**config.mk**
```make
export PLATFORM = ihp-sg13g2
export DESIGN_NAME = imageline_bus_master_flat
export DESIGN_NICKNAME = d
export VERILOG_FILES = /design/src/rtl/imageline_bus_master_if.sv /design/src/rtl/imageline_bus_master.sv /design/src/flat_wrapper.sv
export SDC_FILE = /design/constraint.sdc
export NUM_CORES = 1
export LEC_CHECK = 0
export ABC_CLOCK_PERIOD_IN_PS = 3000
export BUFFER_PORTS_ARGS = -buffer_cell sg13g2_buf_2
export CAP_MARGIN = 20
export CORE_MARGIN = 20
export CORE_UTILIZATION = 55
export DETAILED_ROUTE_END_ITERATION = 16
export PLACE_DENSITY = 0.81
export RECOVER_POWER = 50
export SLEW_MARGIN = 20
export SYNTH_ARGS = -nofsm -noshare
export SYNTH_HDL_FRONTEND = slang
export SYNTH_SLANG_ARGS = --single-unit
```
**constraint.sdc**
```tcl
create_clock -name clk -period 3 [get_ports clk]
set_input_delay 0.6 -clock clk [delete_from_list [all_inputs] [get_ports clk]]
set_output_delay 0.6 -clock clk [all_outputs]
set_load 0.01 [all_outputs]
```
**src/rtl/imageline_bus_master_if.sv**
```systemverilog
`default_nettype none
// +--------------------------------------------------------------------+
// | imageline_bus_master_if                                            |
// | Avalon-MM register-port bundle between bus master and imageline.   |
// | Rev 1.0                                                            |
// +--------------------------------------------------------------------+
interface imageline_bus_master_if;
  logic [10:0] address;
  logic        chipselect;
  logic        read;
  logic        write;
  logic [31:0] writedata;
  logic [31:0] readdata;
  logic        waitrequest;

  modport master (
    output address, chipselect, read, write, writedata,
    input  readdata, waitrequest
  );

  modport slave (
    input  address, chipselect, read, write, writedata,
    output readdata, waitrequest
  );
endinterface
`default_nettype wire

```
**src/rtl/imageline_bus_master.sv**
```systemverilog
`default_nettype none
// +--------------------------------------------------------------------+
// | imageline_bus_master                                               |
// | Avalon-MM master: single register commands plus an 11-write        |
// | coefficient/config load sequence for the imageline filter slave.   |
// | Rev 1.0                                                            |
// +--------------------------------------------------------------------+
module imageline_bus_master #(
  parameter int TIMEOUT_CYCLES = 64,
  parameter int GAP_CYCLES     = 1
) (
  input  wire logic         clk,
  input  wire logic         rst,
  input  wire logic         i_cmd_valid,
  output logic              o_cmd_ready,
  input  wire logic         i_cmd_write,
  input  wire logic [10:0]  i_cmd_address,
  input  wire logic [31:0]  i_cmd_writedata,
  output logic              o_resp_valid,
  output logic [31:0]       o_resp_readdata,
  output logic              o_resp_error,
  input  wire logic         i_load_start,
  input  wire logic [319:0] i_coef_in,
  input  wire logic [31:0]  i_filter_config_in,
  output logic              o_load_busy,
  output logic              o_load_done,
  output logic              o_load_error,
  imageline_bus_master_if.master bus
);

  localparam logic [1:0] c_st_idle = 2'd0;
  localparam logic [1:0] c_st_xfer = 2'd1;
  localparam logic [1:0] c_st_gap  = 2'd2;
  localparam logic [1:0] c_st_done = 2'd3;

  localparam int c_to_w  = $clog2(TIMEOUT_CYCLES + 1);
  localparam int c_gap_w = $clog2(GAP_CYCLES + 1);
  localparam logic [c_to_w-1:0]  c_to_last  = c_to_w'(TIMEOUT_CYCLES - 1);
  localparam logic [c_gap_w-1:0] c_gap_last = c_gap_w'(GAP_CYCLES - 1);
  localparam logic [3:0]         c_last_idx = 4'd10;

  logic [1:0]         r_state;
  logic [c_to_w-1:0]  r_to_cnt;
  logic [c_gap_w-1:0] r_gap_cnt;
  logic [3:0]         r_idx;
  logic               r_is_load;
  logic               r_err;
  logic               r_cs;
  logic               r_rd;
  logic               r_wr;
  logic [10:0]        r_addr;
  logic [31:0]        r_wdata;
  logic [31:0]        r_rdata;
  logic               r_cmd_ready;
  logic               r_resp_valid;
  logic               r_resp_error;
  logic               r_load_busy;
  logic               r_load_done;
  logic               r_load_error;
  // Words 0..9 are kernel coefficients + weight sum, word 10 is filter config.
  logic [31:0]        r_word [11];

  logic [3:0]         w_idx_nxt;
  logic [10:0]        w_ld_addr;
  logic [31:0]        w_ld_data;

  always_comb begin
    w_idx_nxt = r_idx + 4'd1;
    w_ld_addr = (w_idx_nxt == c_last_idx) ? 11'd4 : (11'd5 + {7'd0, w_idx_nxt});
    w_ld_data = r_word[w_idx_nxt];
  end

  always_ff @(posedge clk) begin
    if (rst) begin
      r_state      <= c_st_idle;
      r_to_cnt     <= '0;
      r_gap_cnt    <= '0;
      r_idx        <= '0;
      r_is_load    <= 1'b0;
      r_err        <= 1'b0;
      r_cs         <= 1'b0;
      r_rd         <= 1'b0;
      r_wr         <= 1'b0;
      r_addr       <= '0;
      r_wdata      <= '0;
      r_rdata      <= '0;
      r_cmd_ready  <= 1'b0;
      r_resp_valid <= 1'b0;
      r_resp_error <= 1'b0;
      r_load_busy  <= 1'b0;
      r_load_done  <= 1'b0;
      r_load_error <= 1'b0;
      for (int k = 0; k < 11; k++) r_word[k] <= '0;
    end else begin
      r_resp_valid <= 1'b0;
      r_resp_error <= 1'b0;
      r_load_done  <= 1'b0;
      r_load_error <= 1'b0;
      case (r_state)
        c_st_idle: begin
          if (i_load_start) begin
            for (int k = 0; k < 10; k++) r_word[k] <= i_coef_in[32*k +: 32];
            r_word[10]  <= i_filter_config_in;
            r_idx       <= '0;
            r_is_load   <= 1'b1;
            r_err       <= 1'b0;
            r_to_cnt    <= '0;
            r_cs        <= 1'b1;
            r_wr        <= 1'b1;
            r_rd        <= 1'b0;
            r_addr      <= 11'd5;
            r_wdata     <= i_coef_in[31:0];
            r_load_busy <= 1'b1;
            r_cmd_ready <= 1'b0;
            r_state     <= c_st_xfer;
          end else if (i_cmd_valid && r_cmd_ready) begin
            r_is_load   <= 1'b0;
            r_err       <= 1'b0;
            r_to_cnt    <= '0;
            r_cs        <= 1'b1;
            r_wr        <= i_cmd_write;
            r_rd        <= ~i_cmd_write;
            r_addr      <= i_cmd_address;
            r_wdata     <= i_cmd_writedata;
            r_rdata     <= '0;
            r_cmd_ready <= 1'b0;
            r_state     <= c_st_xfer;
          end else begin
            r_cmd_ready <= 1'b1;
          end
        end

        c_st_xfer: begin
          if (!bus.waitrequest || (r_to_cnt == c_to_last)) begin
            if (!bus.waitrequest && r_rd) r_rdata <= bus.readdata;
            if (bus.waitrequest) r_err <= 1'b1;
            r_cs      <= 1'b0;
            r_rd      <= 1'b0;
            r_wr      <= 1'b0;
            r_to_cnt  <= '0;
            r_gap_cnt <= '0;
            r_state   <= c_st_gap;
          end else begin
            r_to_cnt <= r_to_cnt + 1'b1;
          end
        end

        c_st_gap: begin
          // The slave starts a transfer on a chipselect rising edge, so
          // chipselect must stay low for the whole gap before the next write.
          if (r_gap_cnt == c_gap_last) begin
            if (r_is_load && (r_idx != c_last_idx)) begin
              r_idx    <= w_idx_nxt;
              r_cs     <= 1'b1;
              r_wr     <= 1'b1;
              r_addr   <= w_ld_addr;
              r_wdata  <= w_ld_data;
              r_to_cnt <= '0;
              r_state  <= c_st_xfer;
            end else begin
              if (r_is_load) begin
                r_load_done  <= 1'b1;
                r_load_error <= r_err;
                r_load_busy  <= 1'b0;
              end else begin
                r_resp_valid <= 1'b1;
                r_resp_error <= r_err;
              end
              r_state <= c_st_done;
            end
          end else begin
            r_gap_cnt <= r_gap_cnt + 1'b1;
          end
        end

        c_st_done: begin
          r_is_load   <= 1'b0;
          r_idx       <= '0;
          r_cmd_ready <= 1'b1;
          r_state     <= c_st_idle;
        end

        default: r_state <= c_st_idle;
      endcase
    end
  end

  assign bus.address    = r_addr;
  assign bus.chipselect = r_cs;
  assign bus.read       = r_rd;
  assign bus.write      = r_wr;
  assign bus.writedata  = r_wdata;

  assign o_cmd_ready     = r_cmd_ready;
  assign o_resp_valid    = r_resp_valid;
  assign o_resp_readdata = r_rdata;
  assign o_resp_error    = r_resp_error;
  assign o_load_busy     = r_load_busy;
  assign o_load_done     = r_load_done;
  assign o_load_error    = r_load_error;

endmodule
`default_nettype wire

```
**src/flat_wrapper.sv**
```systemverilog
// flat-port wrapper written by rule: the top's interface ports become plain ports
module imageline_bus_master_flat 
#(
  parameter int TIMEOUT_CYCLES = 64,
  parameter int GAP_CYCLES     = 1
)
  (clk, rst, i_cmd_valid, o_cmd_ready, i_cmd_write, i_cmd_address, i_cmd_writedata, o_resp_valid, o_resp_readdata, o_resp_error, i_load_start, i_coef_in, i_filter_config_in, o_load_busy, o_load_done, o_load_error, bus_address, bus_chipselect, bus_read, bus_write, bus_writedata, bus_readdata, bus_waitrequest);
  imageline_bus_master_if bus_i ();
  input  wire logic clk;
  input  wire logic rst;
  input  wire logic i_cmd_valid;
  output logic o_cmd_ready;
  input  wire logic i_cmd_write;
  input  wire logic [10:0] i_cmd_address;
  input  wire logic [31:0] i_cmd_writedata;
  output logic o_resp_valid;
  output logic [31:0] o_resp_readdata;
  output logic o_resp_error;
  input  wire logic i_load_start;
  input  wire logic [319:0] i_coef_in;
  input  wire logic [31:0] i_filter_config_in;
  output logic o_load_busy;
  output logic o_load_done;
  output logic o_load_error;
  output wire logic [$bits(bus_i.address)-1:0] bus_address;
  output wire logic [$bits(bus_i.chipselect)-1:0] bus_chipselect;
  output wire logic [$bits(bus_i.read)-1:0] bus_read;
  output wire logic [$bits(bus_i.write)-1:0] bus_write;
  output wire logic [$bits(bus_i.writedata)-1:0] bus_writedata;
  input wire logic [$bits(bus_i.readdata)-1:0] bus_readdata;
  input wire logic [$bits(bus_i.waitrequest)-1:0] bus_waitrequest;
  assign bus_address = bus_i.address;
  assign bus_chipselect = bus_i.chipselect;
  assign bus_read = bus_i.read;
  assign bus_write = bus_i.write;
  assign bus_writedata = bus_i.writedata;
  assign bus_i.readdata = bus_readdata;
  assign bus_i.waitrequest = bus_waitrequest;
  imageline_bus_master #(.TIMEOUT_CYCLES(TIMEOUT_CYCLES), .GAP_CYCLES(GAP_CYCLES)) u_core (.clk(clk), .rst(rst), .i_cmd_valid(i_cmd_valid), .o_cmd_ready(o_cmd_ready), .i_cmd_write(i_cmd_write), .i_cmd_address(i_cmd_address), .i_cmd_writedata(i_cmd_writedata), .o_resp_valid(o_resp_valid), .o_resp_readdata(o_resp_readdata), .o_resp_error(o_resp_error), .i_load_start(i_load_start), .i_coef_in(i_coef_in), .i_filter_config_in(i_filter_config_in), .o_load_busy(o_load_busy), .o_load_done(o_load_done), .o_load_error(o_load_error), .bus(bus_i));
endmodule
```
==> results of run 1 <==
## layer usage
| metal | wire, µm | part of all wire [%] | vias to the layer above |
|---|---|---|---|
| Metal1 | - | - | 10600 |
| Metal2 | 56800 | 51 | 9782 |
| Metal5 | 51 | 0.045 | - |
| Metal3 | 48800 | 43 | 744 |
| Metal4 | 6780 | 6.0 | 12 |
## per-stage QoR
stage | hold WS, ns | power (W) | utilization [%]
final | 0.290 | 0.0163 | 70.8
after global routing | 0.302 | 0.0167 | 70.8
after CTS | 0.291 | 0.0163 | 71.0
after detailed placement | 0.279 | 0.0105 | 66.1
after global placement | 0.275 | 0.0104 | 66.1
after floorplan | 0.258 | 0.00982 | -
## worst max-delay path: stages (launching register included)
cell and delay (ns):
dfrbpq_1 0.31, buf_1 0.23, nand2_1 0.12, xnor2_1 0.40, buf_1 0.21, buf_1 0.26
mux2_1 0.23, o21ai_1 0.12, a21o_1 0.14
## kinds of logic (layout without fill, tap and decap cells)
group / after synthesis / count (layout)
and+or+nand+nor: 958 / 958
AOI/OAI and AO/OA: 645 / 645
DFF: 451 / 451
buffers and inverters: 283 / 950
muxes: 139 / 139
xor gates and xnor gates: 4 / 4
other: 1 / 451
## path summary, 6_finish.rpt
path	start	to
max reg2reg	u_core.r_idx[0]	u_core.bus.writedata[17]
max	u_core.r_idx[0]	u_core.bus.writedata[17]
min reg2reg	u_core.o_resp_readdata[16]	u_core.o_resp_readdata[16]
min	u_core.o_resp_readdata[16]	u_core.o_resp_readdata[16]
## flip-flops by register name, indices dropped and copies added, names as in the netlist, 2 cells and up
signal,count
u_core.r_word,352
u_core.bus.writedata,32
u_core.r_to_cnt,7
u_core.r_state,2
u_core.r_idx,4
u_core.o_resp_readdata,32
u_core.bus.address,11
## power groups by stage
stage                     Combinational [W]  Sequential (W)  Clock (W)
after floorplan                    0.000943         0.00887          0
after global placement              0.00150         0.00890          0
after detailed placement            0.00154         0.00892          0
after CTS                           0.00156         0.00886    0.00584
after global routing                0.00172         0.00888    0.00606
final                               0.00157         0.00886    0.00585
## cell type report
| cell class | count | area (µm²) |
|---|---|---|
| flip-flops and latches | 451 | 22100 |
| fillers | 3467 | 21900 |
| repair buffers | 816 | 6700 |
| inverters | 52 | 285 |
| tie cells | 451 | 3270 |
| clock buffers | 82 | 3700 |
| multi-input cells | 1746 | 16900 |
## Yosys cell counts (28+ instances only)
cell type / number / area share [%]
nand2b_1: 28 / 0.61
nor2b_1: 31 / 0.67
buf_1: 74 / 1.3
nor2_1: 46 / 0.80
o21ai_1: 82 / 1.8
mux4_1: 42 / 3.8
a22oi_1: 35 / 0.91
inv_1: 51 / 0.66
nand2_1: 758 / 13
buf_2: 108 / 2.3
dfrbpq_1: 451 / 53
nand3_1: 58 / 1.3
a21oi_1: 454 / 9.9
mux2_1: 97 / 4.2
a21o_1: 47 / 1.4
==> metrics.md, run 1 <==
| Metric | Value |
|---|---|
| DRT iter0 DRCs | 1,552 |
| Tapcell count | 0 |
| Flops & latches, synth | 451 |
| Finished Cell Area | 0.0530 mm² |
| Worst Setup End Kind | flip-flop |
| Cell Rows | 72 |
| Area Overhead vs Synth | 26.8% |
| GR Util Metal2 | 35.4% |
| Worst Reg-to-Reg Cells | 8 |
| Net Switching | 0.00304 W |
| Worst-skew pair later-pin latency | 0.41 ns |
| Seq pwr share | 54.4% |
| Placed Instances | 3,516 |
| Vias/cell | 5.86 |
| Port bufs | 516 |
| Metal4 Usage GRT | 1.20% |
| Placed Area | 0.0495 mm² |
| Final wirelength | 112,000 µm |
| Post-route ant nets | 0 |
| P_leak | 1690 nW |
| I/O Pins | 517 |
| Clock network power share | 35.9% |
| Worst Hold Class | flip-flop to flip-flop |
| Core area | 0.0749 mm² |
| Vias in the first global route | 21,400 |
| DIE WIDTH | 316 µm |
| Max-fanout violation count | 1 |
| Grt Metal3 use | 22.2% |
| Fin. Hold Viols | 0 |
| Slew Limit Fails | 0 |
| VDD IR max | 5.83 mV |
| Netlist area before placement | 0.0418 mm² |
| CTS tree | built |
| Dominant synthesized flop cell | dfrbpq_1 |
| Final Setup Violations | 0 |
| Number of nets in the layout | 4,025 |
| Post-synthesis compound-gate area fraction | 14.9% |
| CP Launch Type | flip-flop |
| Worst-Margin Slew | 0.599 ns |
| DR pass1 iterations | 5 |
| Post-synthesis sequential area ratio | 52.9% |
| Setup TNS | 0 ns |
| Fraction of layout cells with a size suffix above 1 | 14.3% |
| Distinct cells, synth | 36 |
| Tot GR Track Use | 14.3% |
| Outcome | finished, violations left |
| Main combinational cell family by area after synthesis | simple AND/OR/NAND/NOR gates |
| Max-Cap Viols | 0 |
| Final min period | 2.13 ns |
| Failing checks | fanout limit |
| Critical path arrival | 2.42 ns |
| Fin cells | 3,598 |
| DR WL/cell | 31.2 µm |
| Largest net degree at the start of global routing | 17 |
| Antenna violations before repair | 0 |
| Hold Path Depth | 2 |
| Final WS setup | 0.867 ns |
| Comb pwr share | 9.6% |
| Total congestion overflow | 0 |
| DIE HEIGHT | 316 µm |
| N_diodes | 0 |
| R2R Setup Slk | 0.87 ns |
| Syn Inst Count | 2,481 |
| Rel. slew slack | 76.1% |
| Crit Path Category | flip-flop to flip-flop |
| Most frequent cells in the layout | nand2_1, a21oi_1, dfrbpq_1, tiehi, buf_2 |
| Gr busiest metal | Metal2 |
| Most common cell after layout, fill and taps aside | nand2_1 |
| Dpl hpwl | 93,000 µm |
| Cell Pwr Density | 307 mW/mm² |
| Fin crit share | 71.1% |
| Internal cell power | 0.0132 W |
| Mux cell area share after synthesis | 8.04% |
| Max FO, Critical Path | 8 |
| Clock sinks | 451 |
| First-pass GRT wire length | 163,000 µm |
| Htree depth | 4 |
| Post-cts resize count | 0 |
| Ys Warns | 6 |
| RSZ-0062 raised after global routing | no |
| Die area | 0.0996 mm² |
| Setup Fix Bufs, Post-CTS | 0 |
| Sw Ratio | 18.7% |
| Post-synthesis xor/xnor area fraction | 0.139% |
| Clock Skews | 0.00513 ns |
| CTS root buf | buf_8 |
| Hold buffers post-CTS | 0 |
| Vias | 21,100 |
| Simple-Gate Fraction of Synth Area | 17.5% |
| DP Worst Slack | 0.794 ns |
| Syn avg cell area | 16.8 µm² |
| DR DRC count | 0 |
| Reg clk slew, reported paths | 0.03 ns |
| Worst EP required | 3.28 ns |
| Total CTS buffers | 74 |
| Final GP Congestion | 0.593 |
| Clock buffer depth | 3 |
| Starting density of the core | 55.8% |
| Max Clk Rate | 0.469 GHz |
No activity file was read; power rests on OpenSTA's default activity.
==> inputs of run 2 (changes only) <==
- ABC_CLOCK_PERIOD_IN_PS: 3000 -> 2100
- clock period: 3 -> 2.1 ns (I/O delays scaled with it)
==> metrics.md, run 2 (synthesized netlist as in run 1, its figures left out) <==
| Metric | Value |
|---|---|
| Starting density of the core | 55.8% (unchanged) |
| Worst-skew pair later-pin latency | 0.41 ns (about the same) |
| Critical hold path startpoint | i_coef_in[178] (was u_core.o_resp_readdata[16]) |
| Clock network power share | 35.9% (about the same) |
| DR WL/cell | 32.0 µm (was 31.2 µm) |
| Slew Limit Fails | 0 (unchanged) |
| Most frequent cells in the layout | nand2_1, a21oi_1, dfrbpq_1, tiehi, buf_2 (unchanged) |
| Final Setup Violations | 0 (unchanged) |
| First-pass GRT wire length | 167,000 µm (was 163,000 µm) |
| Max FO, Critical Path | 7 (was 8) |
| Worst-Margin Slew | 0.467 ns (was 0.599 ns) |
| Net Switching | 0.00439 W (was 0.00304 W) |
| Core area | 0.0749 mm² (unchanged) |
| Tapcell count | 0 (unchanged) |
| Critical path arrival | 2.23 ns (was 2.42 ns) |
| Final min period | 1.94 ns (was 2.13 ns) |
| Hold Path Depth | 3 (was 2) |
| Worst Reg-to-Reg Cells | 8 (unchanged) |
| Comb pwr share | 9.8% (was 9.6%) |
| Area Overhead vs Synth | 27.3% (was 26.8%) |
| Final wirelength | 116,000 µm (was 112,000 µm) |
| Clock buffer depth | 3 (unchanged) |
| Antenna violations before repair | 0 (unchanged) |
| I/O Pins | 517 (unchanged) |
| Crit Reg-Reg Endpoint | u_core.bus.writedata[20] (was u_core.bus.writedata[17]) |
| WHS | 0.181 ns (was 0.290 ns) |
| Post-route ant nets | 0 (unchanged) |
| Port bufs | 516 (unchanged) |
| CTS root buf | buf_8 (unchanged) |
| Number of nets in the layout | 4,048 (was 4,025) |
| Setup Fix Bufs, Post-CTS | 0 (unchanged) |
| Worst EP required | 2.39 ns (was 3.28 ns) |
| Hold buffers post-CTS | 0 (unchanged) |
| Cell Rows | 72 (unchanged) |
| DRT iter0 DRCs | 1,769 (was 1,552) |
| Worst Hold Class | input port to flip-flop (was flip-flop to flip-flop) |
| Max Clk Rate | 0.515 GHz (was 0.469 GHz) |
| Rel. slew slack | 81.4% (was 76.1%) |
| Failing checks | fanout limit (unchanged) |
| Cell Pwr Density | 439 mW/mm² (was 307 mW/mm²) |
| DR pass1 iterations | 5 (unchanged) |
| CTS tree | built (unchanged) |
| Setup TNS | 0 ns (unchanged) |
| Htree depth | 4 (unchanged) |
| Max reg flops | 352 (unchanged) |
| Largest Register | u_core.r_word (unchanged) |
| Fin. Hold Viols | 0 (unchanged) |
| Reg-to-Reg Start | u_core.r_idx[0] (unchanged) |
| Clock sinks | 451 (unchanged) |
| RSZ-0062 raised after global routing | no (unchanged) |
| Crit Path Category | flip-flop to flip-flop (unchanged) |
| Hold Path End | u_core.r_word[5][18] (was u_core.o_resp_readdata[16]) |
| Total congestion overflow | 0 (unchanged) |
| Vias | 21,500 (was 21,100) |
| DIE HEIGHT | 316 µm (unchanged) |
| VDD IR max | 8.71 mV (was 5.83 mV) |
| P_leak | 1680 nW (was 1690 nW) |
| Outcome | finished, violations left (unchanged) |
| Total CTS buffers | 74 (unchanged) |
| Vias in the first global route | 21,800 (was 21,400) |
| Post-cts resize count | 0 (unchanged) |
| Max-fanout violation count | 1 (unchanged) |
| DR DRC count | 0 (unchanged) |
| Clock Skews | 0.0126 ns (was 0.00513 ns) |
| Die area | 0.0996 mm² (unchanged) |
| Sw Ratio | 18.8% (was 18.7%) |
| Worst Setup End Kind | flip-flop (unchanged) |
| R2R Setup Slk | 0.16 ns (was 0.87 ns) |
| Largest net degree at the start of global routing | 17 (unchanged) |
| N_diodes | 0 (unchanged) |
| Max-Cap Viols | 0 (unchanged) |
| Reg clk slew, reported paths | 0.03 ns (about the same) |
| Dpl hpwl | 96,500 µm (was 93,000 µm) |
| DIE WIDTH | 316 µm (unchanged) |
| Tot GR Track Use | 14.8% (was 14.3%) |
| Most common cell after layout, fill and taps aside | nand2_1 (unchanged) |
| Vias/cell | 5.93 (was 5.86) |
| Filler cell count in the final layout | 3,433 (was 3,467) |
| Fraction of layout cells with a size suffix above 1 | 14.5% (was 14.3%) |
| Fin crit share | 92.4% (was 71.1%) |
| Seq pwr share | 54.3% (was 54.4%) |
| CP Launch Type | flip-flop (unchanged) |
| Final GP Congestion | 0.611 (was 0.593) |
| Internal cell power | 0.0189 W (was 0.0132 W) |
run 2: cell count changes in the layout (fill, tap and decap cells not counted):
cell and delta:
buf_1 +11, buf_8 +2, buf_4 +1, buf_2 +9
run 2: area by class of cell:
type	instances	area, µm²	area share [%]
Multi-Input combinational cell	1746	16900	31.8
Timing Repair Buffer	839	6930	13.0
Sequential cell	451	22100	41.5
Inverter	52	285	0.536
Tie cell	451	3270	6.15
Clock buffer	82	3700	6.95
run 2: power groups by stage:
stage	Sequential, W	Clock, W	Combinational (W)
after floorplan	0.0127	0	0.00135
after global placement	0.0127	0	0.00218
after detailed placement	0.0128	0	0.00225
after CTS	0.0127	0.00836	0.00227
after global routing	0.0127	0.00868	0.00250
final	0.0127	0.00837	0.00228
run 2: worst max-delay path, stage by stage, from the launching register on:
cell and delay, ns:
dfrbpq_1 0.28, buf_1 0.24, inv_1 0.18, buf_1 0.19, buf_1 0.20, a221oi_1 0.36, mux2_1 0.18, o21ai_1 0.07
a21o_1 0.13
run 2: stage by stage:
step	util [%]	setup slack, ns	power (W)	cells	cell area [µm²]
after floorplan	-	0.829	0.0140	2931	45000
after global placement	66.4	0.283	0.0149	3539	49700
after detailed placement	66.4	0.289	0.0150	3539	49700
after CTS	71.3	0.230	0.0233	3621	53400
after global routing	71.1	0.0636	0.0239	3621	53200
final	71.1	0.159	0.0233	3621	53200
run 2: layer usage:
layer | track usage [%] | part of all wire (%) | wire, µm | up-vias
Metal2 | 36.0 | 49 | 57300 | 10000
Metal4 | 1.81 | 7.0 | 8100 | 17
Metal5 | 0.0933 | 0.23 | 263 | -
Metal3 | 22.9 | 43 | 50300 | 831
Metal1 | - | - | - | 10600
run 2: worst max-delay path by stage:
stage / startpoint / end / slack, ns
floorplan: i_load_start / u_core.bus.writedata[13] / 0.83
global route: u_core.r_state[0] / u_core.r_word[7][15] / 0.06
CTS: u_core.r_idx[0] / u_core.bus.writedata[16] / 0.23
detailed placement: u_core.r_idx[0] / u_core.bus.writedata[20] / 0.29
finish: u_core.r_idx[0] / u_core.bus.writedata[20] / 0.16
global placement: u_core.r_idx[0] / u_core.bus.writedata[18] / 0.28
==> inputs of run 3 (changes only) <==
- REMOVE_ABC_BUFFERS: default -> 1
==> metrics.md, run 3 (synthesized netlist as in run 1, its figures left out) <==
| Metric | Value |
|---|---|
| Outcome | finished, violations left (unchanged) |
| Failing checks | fanout limit (unchanged) |
| P_leak | 1670 nW (was 1680 nW) |
| Fin crit share | 86.2% (was 92.4%) |
| Vias in the first global route | 21,500 (was 21,800) |
| First-pass GRT wire length | 158,000 µm (was 167,000 µm) |
| CTS root buf | buf_8 (unchanged) |
| Worst EP required | 2.37 ns (was 2.39 ns) |
| Max reg flops | 352 (unchanged) |
| Hold buffers post-CTS | 0 (unchanged) |
| Tot GR Track Use | 13.6% (was 14.8%) |
| Max Clk Rate | 0.552 GHz (was 0.515 GHz) |
| Reg clk slew, reported paths | 0.03 ns (about the same) |
| Fin. Hold Viols | 0 (unchanged) |
| Vias/cell | 5.82 (was 5.93) |
| Setup Fix Bufs, Post-CTS | 0 (unchanged) |
| Post-route ant nets | 0 (unchanged) |
| Tapcell count | 0 (unchanged) |
| Total CTS buffers | 74 (unchanged) |
| Port bufs | 516 (unchanged) |
| I/O Pins | 517 (unchanged) |
| Post-cts resize count | 0 (unchanged) |
| Fraction of layout cells with a size suffix above 1 | 14.8% (was 14.5%) |
| Critical path arrival | 2.08 ns (was 2.23 ns) |
| Final GP Congestion | 0.584 (was 0.611) |
| DR DRC count | 0 (unchanged) |
| DRT iter0 DRCs | 1,473 (was 1,769) |
| Max-fanout violation count | 1 (unchanged) |
| Most frequent cells in the layout | nand2_1, a21oi_1, dfrbpq_1, tiehi, buf_2 (unchanged) |
| Core area | 0.0749 mm² (unchanged) |
| Worst Hold Class | input port to flip-flop (unchanged) |
| Clock Skews | 0.00821 ns (was 0.0126 ns) |
| Vias | 21,100 (was 21,500) |
| CTS tree | built (unchanged) |
| Total congestion overflow | 0 (unchanged) |
| DR pass1 iterations | 5 (unchanged) |
| Area Overhead vs Synth | 27.6% (was 27.3%) |
| Crit Path Category | flip-flop to flip-flop (unchanged) |
| N_diodes | 0 (unchanged) |
| Final Setup Violations | 0 (unchanged) |
| Max FO, Critical Path | 8 (was 7) |
| Most common cell after layout, fill and taps aside | nand2_1 (unchanged) |
| Worst-skew pair later-pin latency | 0.41 ns (about the same) |
| CP Launch Type | flip-flop (unchanged) |
| Antenna violations before repair | 0 (unchanged) |
| Final min period | 1.81 ns (was 1.94 ns) |
| Htree depth | 4 (unchanged) |
| Number of nets in the layout | 4,058 (was 4,048) |
| Max-Cap Viols | 0 (unchanged) |
| Final wirelength | 107,000 µm (was 116,000 µm) |
| Starting density of the core | 55.8% (unchanged) |
| Rel. slew slack | 76.7% (was 81.4%) |
| Clock buffer depth | 3 (unchanged) |
| DR WL/cell | 29.3 µm (was 32.0 µm) |
| Worst-Margin Slew | 0.585 ns (was 0.467 ns) |
| Finished Cell Area | 0.0533 mm² (was 0.0532 mm²) |
| Worst Setup End Kind | flip-flop (unchanged) |
| Cell Pwr Density | 434 mW/mm² (was 439 mW/mm²) |
| Slew Limit Fails | 0 (unchanged) |
| VDD IR max | 7.82 mV (was 8.71 mV) |
| Largest net degree at the start of global routing | 17 (unchanged) |
| Placed Instances | 3,549 (was 3,539) |
| Placed Area | 0.0499 mm² (was 0.0497 mm²) |
| Fin cells | 3,631 (was 3,621) |
| Dpl hpwl | 87,400 µm (was 96,500 µm) |
| DIE HEIGHT | 316 µm (unchanged) |
| Clock sinks | 451 (unchanged) |
| DIE WIDTH | 316 µm (unchanged) |
| Cell Rows | 72 (unchanged) |
| Die area | 0.0996 mm² (unchanged) |
| Largest Register | u_core.r_word (unchanged) |
| RSZ-0062 raised after global routing | no (unchanged) |
-- run 3: cell count changes in the layout (fill, tap and decap cells not counted), sizes merged --
cell,change
buf,+10
-- run 3: where the power goes --
part	switching, W	internal [W]
clock network	0.00268	0.00563
logic	0.00131	0.000867
registers	0.000231	0.0124
-- run 3: area by class of cell --
type,count,area (µm²)
Tie cell,451,3270
Timing Repair Buffer,849,7060
Fill cell,3432,21500
Sequential cell,451,22100
Clock buffer,82,3700
Multi-Input combinational cell,1746,16900
Inverter,52,285
-- run 3: metrics by stage --
step | hold WS (ns) | util, % | power (W) | setup TNS [ns] | setup slack [ns]
floorplan | 0.257 | - | 0.0141 | -1478.22 | -3.92
global placement | 0.276 | 66.6 | 0.0148 | 0 | 0.215
detailed placement | 0.276 | 66.6 | 0.0149 | 0 | 0.176
CTS | 0.148 | 71.6 | 0.0232 | 0 | 0.302
global route | 0.143 | 71.2 | 0.0238 | 0 | 0.114
finish | 0.190 | 71.2 | 0.0232 | 0 | 0.290
-- run 3: worst paths after layout --
| path | startpoint | to | cells past startpoint | slack (ns) |
|---|---|---|---|---|
| worst min register to register | u_core.r_to_cnt[6] | u_core.r_to_cnt[6] | 2 | 0.28 |
| worst max-delay path | u_core.r_state[1] | u_core.r_word[10][27] | 8 | 0.29 |
| worst min-delay path | i_coef_in[229] | u_core.r_word[7][5] | 3 | 0.19 |
| worst max register to register | u_core.r_state[1] | u_core.r_word[10][27] | 8 | 0.29 |
-- run 3: per-layer routing --
| layer | track usage [%] | routed length [µm] | up-vias | part of all wire (%) |
|---|---|---|---|---|
| Metal3 | 19.9 | 43000 | 768 | 40 |
| Metal2 | 35.3 | 56900 | 9722 | 53 |
| Metal1 | - | - | 10600 | - |
| Metal5 | 0 | 13 | - | 0.012 |
| Metal4 | 1.11 | 6560 | 4 | 6.2 |
-- run 3: worst max-delay path: stages, from the launching register on --
cell and delay [ns]:
dfrbpq_1 0.20, buf_1 0.15, nor3_1 0.12, buf_1 0.37, buf_1 0.27, buf_1 0.18
buf_1 0.17, nand2_1 0.13, a21oi_1 0.09
